--- src/rtl/riscv_pkg.sv ---
`default_nettype none
// ============================================================================
// Module   : riscv_pkg
// Purpose  : Shared sizing and functional-unit latency constants for the
//            decode-stage hazard scoreboard.
// Revision : 1.0 - initial release
// ============================================================================
package riscv_pkg;

    localparam int NREG = 32;
    localparam int LATW = 3;
    localparam int REGW = 5;

    localparam logic [LATW-1:0] LAT_ALU  = LATW'(0);
    localparam logic [LATW-1:0] LAT_LOAD = LATW'(1);
    localparam logic [LATW-1:0] LAT_MUL  = LATW'(3);

endpackage : riscv_pkg
`default_nettype wire

--- src/rtl/sb_entry.sv ---
`default_nettype none
// ============================================================================
// Module   : sb_entry
// Purpose  : One scoreboard slot: busy flag plus result-ready countdown.
// Revision : 1.0 - initial release
// ============================================================================
module sb_entry
    import riscv_pkg::*;
#(
    parameter int CNTW = riscv_pkg::LATW
) (
    input  logic            clk,
    input  logic            reset,
    input  logic            kill,
    input  logic            alloc,
    input  logic            wb,
    input  logic [CNTW-1:0] lat,
    output logic            busy,
    output logic [CNTW-1:0] cnt,
    output logic            busy_nxt
);

    logic            r_busy;
    logic [CNTW-1:0] r_cnt;
    logic            w_busy_nxt;
    logic [CNTW-1:0] w_cnt_nxt;

    // Squash beats a new producer, a new producer beats its older write-back.
    always_comb begin
        w_busy_nxt = r_busy;
        w_cnt_nxt  = r_cnt;
        if (kill) begin
            w_busy_nxt = 1'b0;
            w_cnt_nxt  = '0;
        end else if (alloc) begin
            w_busy_nxt = 1'b1;
            w_cnt_nxt  = lat;
        end else if (wb) begin
            w_busy_nxt = 1'b0;
            w_cnt_nxt  = '0;
        end else if (r_cnt != '0) begin
            w_cnt_nxt  = r_cnt - 1'b1;
        end
    end

    always_ff @(posedge clk) begin
        if (reset) begin
            r_busy <= 1'b0;
            r_cnt  <= '0;
        end else begin
            r_busy <= w_busy_nxt;
            r_cnt  <= w_cnt_nxt;
        end
    end

    assign busy     = r_busy;
    assign cnt      = r_cnt;
    assign busy_nxt = w_busy_nxt;

endmodule : sb_entry
`default_nettype wire

--- src/rtl/hazard_scoreboard.sv ---
`default_nettype none
// ============================================================================
// Module   : hazard_scoreboard
// Purpose  : Decode-stage RAW hazard scoreboard with latency-aware forwarding,
//            WAW reallocation and single-instruction flush.
// Revision : 1.0 - initial release
// ============================================================================
module hazard_scoreboard
    import riscv_pkg::*;
#(
    parameter int NREG = riscv_pkg::NREG,
    parameter int LATW = riscv_pkg::LATW
) (
    input  logic            clk,
    input  logic            reset,
    input  logic            issue_valid,
    input  logic            issue_regwrite,
    input  logic [4:0]      issue_rd,
    input  logic [LATW-1:0] issue_latency,
    input  logic            use_rs1,
    input  logic            use_rs2,
    input  logic [4:0]      RS1,
    input  logic [4:0]      RS2,
    input  logic            wb_valid,
    input  logic [4:0]      wb_rd,
    input  logic            flush,
    output logic            stall,
    output logic [5:0]      busy_count
);

    logic [NREG-1:0] w_busy;
    logic [NREG-1:0] w_busy_nxt;
    logic [LATW-1:0] w_cnt [NREG];
    logic            w_pend1;
    logic            w_pend2;
    logic            w_accept;
    logic            w_alloc;
    logic            w_kill_any;
    logic [5:0]      w_pop;

    logic [4:0]      r_last_rd;
    logic            r_last_alloc;
    logic [5:0]      r_busy_count;

    // A busy source whose countdown has expired is forwardable, so no stall.
    assign w_pend1 = use_rs1 && (RS1 != 5'd0) && w_busy[RS1] && (w_cnt[RS1] != '0);
    assign w_pend2 = use_rs2 && (RS2 != 5'd0) && w_busy[RS2] && (w_cnt[RS2] != '0);
    assign stall   = !reset && issue_valid && (w_pend1 || w_pend2);

    assign w_accept   = issue_valid && !stall;
    assign w_alloc    = w_accept && !flush && issue_regwrite && (issue_rd != 5'd0);
    assign w_kill_any = flush && r_last_alloc;

    for (genvar gi = 0; gi < NREG; gi++) begin : g_entry
        sb_entry #(
            .CNTW (LATW)
        ) u_entry (
            .clk      (clk),
            .reset    (reset),
            .kill     (w_kill_any && (r_last_rd == 5'(gi))),
            .alloc    (w_alloc && (issue_rd == 5'(gi))),
            .wb       (wb_valid && (wb_rd != 5'd0) && (wb_rd == 5'(gi))),
            .lat      (issue_latency),
            .busy     (w_busy[gi]),
            .cnt      (w_cnt[gi]),
            .busy_nxt (w_busy_nxt[gi])
        );
    end : g_entry

    // Count the post-edge busy vector so the register matches entry state.
    always_comb begin
        w_pop = '0;
        for (int i = 0; i < NREG; i++) begin
            w_pop = w_pop + 6'(w_busy_nxt[i]);
        end
    end

    always_ff @(posedge clk) begin
        if (reset) begin
            r_last_rd    <= 5'd0;
            r_last_alloc <= 1'b0;
            r_busy_count <= 6'd0;
        end else begin
            r_busy_count <= w_pop;
            if (w_alloc) begin
                r_last_rd    <= issue_rd;
                r_last_alloc <= 1'b1;
            end else begin
                r_last_rd    <= 5'd0;
                r_last_alloc <= 1'b0;
            end
        end
    end

    assign busy_count = r_busy_count;

endmodule : hazard_scoreboard
`default_nettype wire

--- config.mk ---
export PLATFORM = ihp-sg13g2
export DESIGN_NAME = hazard_scoreboard
export DESIGN_NICKNAME = d
export VERILOG_FILES = /design/src/rtl/riscv_pkg.sv /design/src/rtl/sb_entry.sv /design/src/rtl/hazard_scoreboard.sv
export SDC_FILE = /design/constraint.sdc
export NUM_CORES = 1
export LEC_CHECK = 0
export BUFFER_PORTS_ARGS = -buffer_cell sg13g2_buf_2
export CAP_MARGIN = 15
export CORE_MARGIN = 20
export CORE_UTILIZATION = 54
export DETAILED_ROUTE_END_ITERATION = 7
export MAX_ROUTING_LAYER = Metal4
export PLACE_DENSITY = 0.72
export SYNTH_ARGS = -nofsm -noshare
export SYNTH_HDL_FRONTEND = slang
export SYNTH_SLANG_ARGS = --single-unit
export TNS_END_PERCENT = 50
--- constraint.sdc ---
create_clock -name clk -period 6.2 [get_ports clk]
set_input_delay 1.55 -clock clk [delete_from_list [all_inputs] [get_ports clk]]
set_output_delay 1.55 -clock clk [all_outputs]
set_load 0.01 [all_outputs]
==> impl_metrics.tcl, run 1 <==
set metrics [dict create \
    drc 0 \
    cp.arrival_ns 5.71 \
    cts_setup_buffers 0 \
    initial_core_util 0.555 \
    path_cells "buf_2, buf_1, inv_2, nand3_1, a221oi_1, o21ai_1, nand4_1, buf_1, a221oi_1, nor2_2, nor2_1, xnor2_1, xnor2_1, o21ai_1, nand4_1, and4_1, nor4_2, mux2_1, or4_1, o21ai_1, o21ai_1, a21o_1, a221oi_1" \
    max_clock_freq_mhz 182 \
    grtUsageTotal 0.159 \
    tap_cells 0 \
    violations "max-fanout violations" \
    hold_viol 0 \
    num-nets-final 1672 \
    yosys.area.top_type "dfrbpq_1" \
    drive_gt1_frac 0.0618 \
    outcome "finished, violations left" \
    required_ns 6.43 \
    dr.pass1.iters 8 \
    worst_slack_ns 0.717 \
    synth_area_sq_mm 0.0195 \
    area_growth_pct 12.3 \
    grt.overflow.total 0 \
    wirelength_um 45700 \
    period_share 0.884 \
    clock_tree.root_cell "buf_8" \
    synth.most_common_cell "nand2_1" \
    drv_slew 0 \
    row_count 49 \
    cts_max_path_buffers 3 \
    cts_tree "built" \
    drtAntennaViolNets 0 \
    clock_skew_ns 0.0106 \
    hp-class "flop to flop" \
    critPathMaxFanout 8 \
    synthFlopType "dfrbpq_1" \
    cp_slowest_cell "a221oi_1" \
    grt_first_pass_wirelength_um 69500 \
    slew_headroom 0.717 \
    switchingPower_uw 485 \
    path_class "input port to flop" \
    start_kind "input port" \
    clk_pin_slew_ns 0.02 \
    p_leak_uw 0.933 \
    ys.warnings.count 1 \
    clockPowerShare 0.430 \
    final_util 0.624 \
    intPower_uw 2110 \
    synthTopCellsByArea "dfrbpq_1, nand2_1, a21oi_1, and2_1, nor2_1" \
    ys_seq_elements 140 \
    avgSynthCellArea_sq_um 13.4 \
    synthCells 1454 \
    n_antenna_cell 0 \
    die_h_um 230 \
    metal3_length_um 20300 \
    ir_drop_uv 2840 \
    gp_congestion 0.664 \
    setup_viol 0 \
    grt_pass1_vias 10100 \
    wl_per_cell_um 27.7 \
    place_hpwl_um 36500 \
    die_x_um 230 \
    cts_sinks 140 \
    netSwitchingFraction 0.187 \
    pin_count 38 \
    core_area_sq_mm 0.0351 \
    grt_max_degree 17 \
    power.density_mw_per_mm2 118 \
    yosysSeqAreaShare 0.352 \
    cts.repair.resized 0 \
    htree_num_levels 5 \
    cts_hold_buffers 0 \
    pwr-share-seq 0.491 \
    insertion_delay_ns 0.38 \
    rsz0062_at_grt "no" \
    numCtsBuffers 49 \
    die-area_sq_mm 0.0529 \
    final.setup.tns_ns 0 \
    cap_violations 0 \
    io_buffers 37 \
    vias 10600 \
    place_ws_ns 0.480 \
    antenna_found_initial 0 \
    vias_per_cell 6.41 \
    yosys-top-cells-count "nand2_1, dfrbpq_1, a21oi_1, and2_1, nor2_1" \
    tightest_slew_ns 0.709 \
    wl_metal4_um 3160 \
    critPathCaptureType "flop" \
    yosysTopAreaCellShare 0.352 \
    pwr-share-comb 0.078 \
    drv_fanout 1 \
    cpMostUsedCell "o21ai_1" \
    cpPeakStageDelay_ns 0.46 \
    first_iter_violations 620 \
    wl_metal2_um 22200 \
    yosys.cell_types.count 36 \
    min_period_ns 5.48 \
]
==> state kept, by name (all words and copies together), names as in the netlist <==
name	cells
busy_count	6
g_entry.u_entry.busy	32
g_entry.u_entry.cnt	96
r_last_alloc	1
r_last_rd	5
==> layout by cell type (no fill, tap or decap) <==
cell	Yosys	final
nand2_1	196	196
dfrbpq_1	140	140
tiehi	1	140
a21oi_1	134	134
and2_1	127	127
nor2_1	120	120
o21ai_1	75	75
buf_1	66	64
nor3_1	61	61
inv_1	40	52
nand3_1	50	50
nor2b_1	45	45
buf_2	18	38
xnor2_1	37	37
nand4_1	36	36
or3_1	36	36
or2_1	33	33
buf_8	4	33
mux2_1	32	32
nand2b_1	31	31
a22oi_1	27	27
a221oi_1	26	26
a21o_1	19	19
buf_16	0	16
nand3b_1	15	15
and3_1	13	13
xor2_1	12	12
nor4_1	10	10
and4_1	8	8
nor3_2	6	6
or4_1	6	6
a21oi_2	4	4
mux4_1	4	4
nor2_2	2	2
inv_2	2	2
nor4_2	1	1
==> worst max-delay path, delay by kind of cell <==
family / cells / cell delay [ns]
simple gates: 8 / 1.67
compound gates: 8 / 1.29
buf+inv: 4 / 0.60
xor+xnor: 2 / 0.40
mux: 1 / 0.21
==> power by group through the flow <==
stage                     combinational (uW)  sequential, uW  clock [uW]
final                                    203            1280        1120
after global routing                     223            1280        1160
after CTS                                198            1270        1120
after detailed placement                 197            1280           0
after global placement                   195            1280           0
after floorplan                          150            1280           0
==> metrics by stage <==
step                power (uW)  cells  instance area (sq um)  hold slack (ns)
finish                    2590   1651                  21900            0.294
global route              2660   1651                  21900            0.316
CTS                       2590   1651                  21900            0.295
detailed placement        1480   1590                  20300            0.286
global placement          1480   1590                  20300            0.276
floorplan                 1430   1593                  20500            0.261
==> layout make-up <==
| class | instances | area, sq um |
|---|---|---|
| multi-input combinational | 1166 | 11400 |
| sequential | 140 | 6860 |
| tie | 140 | 1020 |
| inverter | 42 | 232 |
| timing repair buffer | 102 | 809 |
| clock inverter | 12 | 65.3 |
| fill | 1883 | 13200 |
| clock buffer | 49 | 1500 |
==> logic make-up (layout without fill, tap and decap cells) <==
family	Yosys count	after routing	share of synthesized area
xor+xnor	49	49	0.0365
flops	140	140	0.352
mux	36	36	0.0376
compound gates	285	285	0.147
other cells	1	140	0.000372
buf+inv	147	205	0.0624
simple gates	796	796	0.364
==> layer usage <==
metal   vias up  global-route usage  share of wire
Metal1     5344                   -              -
Metal2     4850               0.273           0.49
Metal3      391               0.186           0.44
Metal4        0              0.0105          0.069
Metal5        -                   -              0
==> path summary, 6_finish.rpt <==
kind | start | to | slack [ns] | cells after the start
worst max-delay path | RS2[2] | busy_count[4] | 0.72 | 23
worst min-delay path | g_entry[0].u_entry.cnt[0] | g_entry[0].u_entry.cnt[0] | 0.29 | 1
worst min register to register | g_entry[0].u_entry.cnt[0] | g_entry[0].u_entry.cnt[0] | 0.29 | 1
worst max register to register | g_entry[20].u_entry.cnt[0] | busy_count[4] | 1.71 | 21
(Power assumes the default switching activity.)
==> run 2, diff against run 1 <==
--- a/config.mk
+++ b/config.mk
@@ -11,7 +11,7 @@
 export CORE_UTILIZATION = 54
 export DETAILED_ROUTE_END_ITERATION = 7
 export MAX_ROUTING_LAYER = Metal4
-export PLACE_DENSITY = 0.72
+export PLACE_DENSITY = 0.8
 export SYNTH_ARGS = -nofsm -noshare
 export SYNTH_HDL_FRONTEND = slang
 export SYNTH_SLANG_ARGS = --single-unit
==> constraint.sdc (replaced) <==
create_clock -name clk -period 6.2 [get_ports clk]
set_input_delay 1.55 -clock clk [delete_from_list [all_inputs] [get_ports clk]]
set_output_delay 1.55 -clock clk [all_outputs]
set_load 0.1 [all_outputs]
==> run 2 against run 1 <==
Net effect: the run still ends with max-fanout violations unresolved; first-iteration DRC count up 61%; critical path type unchanged; critical path depth down 1; combinational power up 3%; global-route usage up 0.55 points; routed wire length up 3.4%; setup slack worse by 0.13 ns.
==> impl_metrics.tcl, run 2 (synthesis gave the netlist of run 1 again) <==
set metrics [dict create \
    final.setup.tns_ns 0 \
    clock_skew_ns 0.0156 \
    tightest_slew_ns 0.727 \
    violations "max-fanout violations" \
    numCtsBuffers 49 \
    r2r_start "g_entry[20].u_entry.cnt[0]" \
    setup_viol 0 \
    cts_sinks 140 \
    startpoint "RS1[1]" \
    place_hpwl_um 37900 \
    rsz0062_at_grt "no" \
    power.density_mw_per_mm2 119 \
    n_antenna_cell 0 \
    clockPowerShare 0.428 \
    cts_tree "built" \
    cpPeakStageDelay_ns 0.64 \
    num-nets-final 1670 \
    insertion_delay_ns 0.38 \
    grt.overflow.total 0 \
    final_util 0.623 \
    crit_path_end "busy_count[4]" \
    largest_register_ffs 96 \
    cts_hold_buffers 0 \
    initial_core_util 0.555 \
    regToRegEndpoint "busy_count[4]" \
    wirelength_um 47200 \
    p_leak_uw 0.928 \
    outcome "finished, violations left" \
    path_cells "buf_2, buf_1, nand2b_1, o21ai_1, nor2_1, a22oi_1, nand4_1, a221oi_1, a21oi_2, xnor2_1, xnor2_1, xnor2_1, o21ai_1, nand4_1, and4_1, nor4_2, mux2_1, or4_1, o21ai_1, o21ai_1, a21o_1, a221oi_1" \
    switchingPower_uw 487 \
    io_buffers 37 \
    drive_gt1_frac 0.0612 \
    wl_per_cell_um 28.7 \
    drv_fanout 1 \
    cts_setup_buffers 0 \
    drv_slew 0 \
    pin_count 38 \
    die-area_sq_mm 0.0529 \
    min_period_ns 5.61 \
    grt_first_pass_wirelength_um 71700 \
    required_ns 6.44 \
    vias 11000 \
    path_class "input port to flop" \
    vias_per_cell 6.64 \
    slew_headroom 0.710 \
    critPathCaptureType "flop" \
    cap_violations 0 \
    intPower_uw 2110 \
    period_share 0.906 \
    antenna_found_initial 0 \
    final_common_cell "nand2_1" \
    area_growth_pct 12.2 \
    first_iter_violations 1000 \
    clk_pin_slew_ns 0.03 \
    cpMostUsedCell "o21ai_1" \
    pwr-share-seq 0.491 \
    grtUsageTotal 0.165 \
    gp_congestion 0.782 \
    core_area_sq_mm 0.0351 \
    clock_tree.root_cell "buf_8" \
    grt_pass1_vias 10200 \
    place_area_sq_mm 0.0203 \
    netSwitchingFraction 0.188 \
    grt_max_degree 17 \
    die_h_um 230 \
    design_area_sq_mm 0.0219 \
    hold_viol 0 \
    hold_start "g_entry[19].u_entry.cnt[2]" \
    tap_cells 0 \
    hp-class "flop to flop" \
    ir_drop_uv 5230 \
    cp.arrival_ns 5.85 \
    worstRegToRegCells 20 \
    reg2reg_slack_ns 1.46 \
    start_kind "input port" \
    row_count 49 \
    cts.repair.resized 0 \
    die_x_um 230 \
    max_clock_freq_mhz 178 \
    dr.pass1.iters 5 \
    layout_common_cells "nand2_1, dfrbpq_1, tiehi, a21oi_1, and2_1" \
    critPathMaxFanout 7 \
    drc 0 \
    cts_max_path_buffers 3 \
    pwr-share-comb 0.081 \
    drtAntennaViolNets 0 \
    cp_slowest_cell "a221oi_1" \
    htree_num_levels 5 \
]
## run 2: changes by cell type in the layout (fill, tap and decap cells not counted), sizes merged
cell  change
buf       -2
## run 2: worst min-delay path by stage
stage / end / slack, ns / depth (start not counted)
global route: g_entry[9].u_entry.cnt[2] / 0.33 / 2
floorplan: g_entry[0].u_entry.cnt[0] / 0.26 / 1
finish: g_entry[19].u_entry.cnt[2] / 0.31 / 2
detailed placement: g_entry[0].u_entry.cnt[0] / 0.30 / 1
CTS: g_entry[3].u_entry.cnt[2] / 0.30 / 2
global placement: g_entry[0].u_entry.cnt[0] / 0.28 / 1
## run 2: power by group through the flow
| stage | logic, uW | clock network [uW] | registers (uW) |
|---|---|---|---|
| 2_1_floorplan | 151 | 0 | 1280 |
| 3_3_place_gp | 199 | 0 | 1280 |
| 3_5_place_dp | 203 | 0 | 1290 |
| 6_report | 210 | 1110 | 1280 |
| 4_1_cts | 204 | 1120 | 1270 |
| 5_1_grt | 228 | 1170 | 1280 |
## run 2: layer usage
layer	global-route usage	wire, um	vias to the layer above
Metal4	0.0119	4570	0
Metal2	0.292	22200	4961
Metal3	0.184	20400	644
Metal5	-	0	-
Metal1	-	-	5346
## run 2: layout make-up
type,instances,area [sq um]
Fill cell,1893,13200
Multi-Input combinational cell,1166,11400
Sequential cell,140,6860
Clock buffer,49,1500
Tie cell,140,1020
Timing Repair Buffer,100,793
Inverter,42,232
Clock inverter,12,65.3
## run 2: stage by stage
step | hold WS, ns | power, uW | std cells | worst slack, ns
2_1_floorplan | 0.261 | 1430 | 1593 | 1.41
3_3_place_gp | 0.279 | 1480 | 1588 | 0.513
6_report | 0.306 | 2600 | 1649 | 0.586
3_5_place_dp | 0.297 | 1490 | 1588 | 0.355
4_1_cts | 0.304 | 2590 | 1649 | 0.717
5_1_grt | 0.326 | 2670 | 1649 | 0.339
## run 2: critical path, delay by kind of cell
family	cells	cell delay, ns
buf+inv	2	0.23
xor+xnor	3	0.67
simple gates	7	1.47
mux	1	0.21
compound gates	9	1.73
==> run 3, diff against run 2 <==
--- a/config.mk
+++ b/config.mk
@@ -11,7 +11,7 @@
 export CORE_UTILIZATION = 54
 export DETAILED_ROUTE_END_ITERATION = 7
 export MAX_ROUTING_LAYER = Metal4
-export PLACE_DENSITY = 0.8
+export PLACE_DENSITY_LB_ADDON = 0.12
 export SYNTH_ARGS = -nofsm -noshare
 export SYNTH_HDL_FRONTEND = slang
 export SYNTH_SLANG_ARGS = --single-unit
==> run 3 against run 2 <==
Net effect: the flow still finishes with violations (max-fanout violations); largest power group unchanged; combinational power about the same; largest cell class unchanged; flip-flop and latch count stayed put; non-clock buffer count is 5 higher.
==> impl_metrics.tcl, run 3 (synthesis gave the netlist of run 1 again) <==
set metrics [dict create \
    p_leak_uw 0.924 \
    required_ns 6.43 \
    critPathCaptureType "flop" \
    tap_cells 0 \
    cpPeakStageDelay_ns 0.46 \
    grt.overflow.total 0 \
    die_x_um 230 \
    drtAntennaViolNets 0 \
    netSwitchingFraction 0.189 \
    cts_max_path_buffers 3 \
    die_h_um 230 \
    insertion_delay_ns 0.38 \
    first_iter_violations 779 \
    drv_slew 0 \
    row_count 49 \
    die-area_sq_mm 0.0529 \
    critPathMaxFanout 8 \
    setup_viol 0 \
    cts_setup_buffers 0 \
    pwr-share-comb 0.080 \
    tightest_slew_ns 0.590 \
    vias 10800 \
    core_area_sq_mm 0.0351 \
    cp_slowest_cell "a221oi_1" \
    power.density_mw_per_mm2 119 \
    htree_num_levels 5 \
    wl_metal4_um 2880 \
    num-nets-final 1675 \
    critPathBufInv 4 \
    clockPowerShare 0.430 \
    dr.pass1.iters 5 \
    numCtsBuffers 49 \
    wl_per_cell_um 27.8 \
    ir_drop_uv 2550 \
    start_kind "input port" \
    path_cells "buf_2, buf_1, buf_1, nor2_1, nand3_1, nor2b_1, a221oi_1, or3_1, a221oi_1, a22oi_1, xnor2_1, xnor2_1, buf_1, nand3b_1, and4_1, nand4_1, nand2b_1, xnor2_1, nand2_1, or4_1, o21ai_1, o21ai_1, a21o_1, a221oi_1" \
    cap_violations 0 \
    clock_skew_ns 0.00792 \
    worst_slack_ns 0.617 \
    wl_metal2_um 22100 \
    clock_tree.root_cell "buf_8" \
    final_common_cell "nand2_1" \
    metal3_length_um 21000 \
    grtUsageTotal 0.160 \
    hold_viol 0 \
    pwr-share-seq 0.490 \
    final.setup.tns_ns 0 \
    vias_per_cell 6.54 \
    io_buffers 37 \
    outcome "finished, violations left" \
    drive_gt1_frac 0.0611 \
    n_antenna_cell 0 \
    violations "max-fanout violations" \
    max_clock_freq_mhz 179 \
    path_class "input port to flop" \
    drc 0 \
    switchingPower_uw 491 \
    initial_core_util 0.555 \
    cp.arrival_ns 5.81 \
    intPower_uw 2110 \
    place_hpwl_um 36500 \
    layout_common_cells "nand2_1, dfrbpq_1, tiehi, a21oi_1, and2_1" \
    cts_tree "built" \
    cts.repair.resized 0 \
    rsz0062_at_grt "no" \
    gp_congestion 0.672 \
    drv_fanout 1 \
    period_share 0.901 \
    hp-class "flop to flop" \
    largest_register_ffs 96 \
    slew_headroom 0.765 \
    area_growth_pct 12.4 \
    grt_pass1_vias 10300 \
    crit_family "simple AND/OR/NAND/NOR gates" \
    grt_first_pass_wirelength_um 69300 \
    place_ws_ns 0.366 \
    antenna_found_initial 0 \
    cts_hold_buffers 0 \
    pin_count 38 \
    cts_sinks 140 \
    wirelength_um 46000 \
    grt_max_degree 17 \
    clk_pin_slew_ns 0.02 \
    min_period_ns 5.58 \
]
## run 3: changes by cell type in the layout (fill, tap and decap cells not counted), sizes merged
cell and delta:
buf +5
## run 3: per-stage QoR
| stage | cells | power, uW | utilization | cell area (sq um) | hold slack [ns] |
|---|---|---|---|---|---|
| floorplan | 1593 | 1430 | - | 20500 | 0.261 |
| global placement | 1593 | 1480 | 0.579 | 20300 | 0.280 |
| detailed placement | 1593 | 1480 | 0.579 | 20300 | 0.283 |
| CTS | 1654 | 2600 | 0.624 | 21900 | 0.292 |
| global route | 1654 | 2670 | 0.624 | 21900 | 0.311 |
| finish | 1654 | 2600 | 0.624 | 21900 | 0.293 |
## run 3: worst reg2reg max path, stage delays in order, from the launching register on
cell	delay (ns)
dfrbpq_1	0.18
or2_1	0.15
o21ai_1	0.29
mux4_1	0.25
nand2b_1	0.07
nand4_1	0.12
buf_1	0.15
a221oi_1	0.46
a22oi_1	0.33
xnor2_1	0.18
xnor2_1	0.33
buf_1	0.21
nand3b_1	0.10
and4_1	0.20
nand4_1	0.17
nand2b_1	0.19
xnor2_1	0.21
nand2_1	0.12
or4_1	0.19
o21ai_1	0.09
o21ai_1	0.14
a21o_1	0.14
a221oi_1	0.15
## run 3: layout make-up
cell class,instances,area [sq um]
multi-input combinational,1166,11400
timing repair buffer,105,829
tie,140,1020
clock inverter,12,65.3
clock buffer,49,1500
inverter,42,232
sequential,140,6860
fill,1919,13200
## run 3: power groups by stage
stage / clock [uW] / sequential, uW / combinational (uW)
6_report: 1120 / 1270 / 207
2_1_floorplan: 0 / 1280 / 151
3_5_place_dp: 0 / 1280 / 200
5_1_grt: 1170 / 1280 / 228
3_3_place_gp: 0 / 1280 / 199
4_1_cts: 1120 / 1270 / 202
## run 3: metal layers
metal   vias up  track usage  share of wire
Metal5        -            -              0
Metal4        0      0.00200          0.063
Metal3      434        0.189           0.46
Metal2     5029        0.280           0.48
Metal1     5353            -              -
## run 3: final timing paths
check | slack, ns | startpoint | endpoint | depth (start not counted)
setup / recovery | 0.62 | RS1[1] | busy_count[4] | 24
hold / removal | 0.29 | g_entry[0].u_entry.cnt[0] | g_entry[0].u_entry.cnt[0] | 1
setup reg to reg | 1.61 | g_entry[20].u_entry.cnt[0] | busy_count[4] | 22
hold reg to reg | 0.29 | g_entry[0].u_entry.cnt[0] | g_entry[0].u_entry.cnt[0] | 1
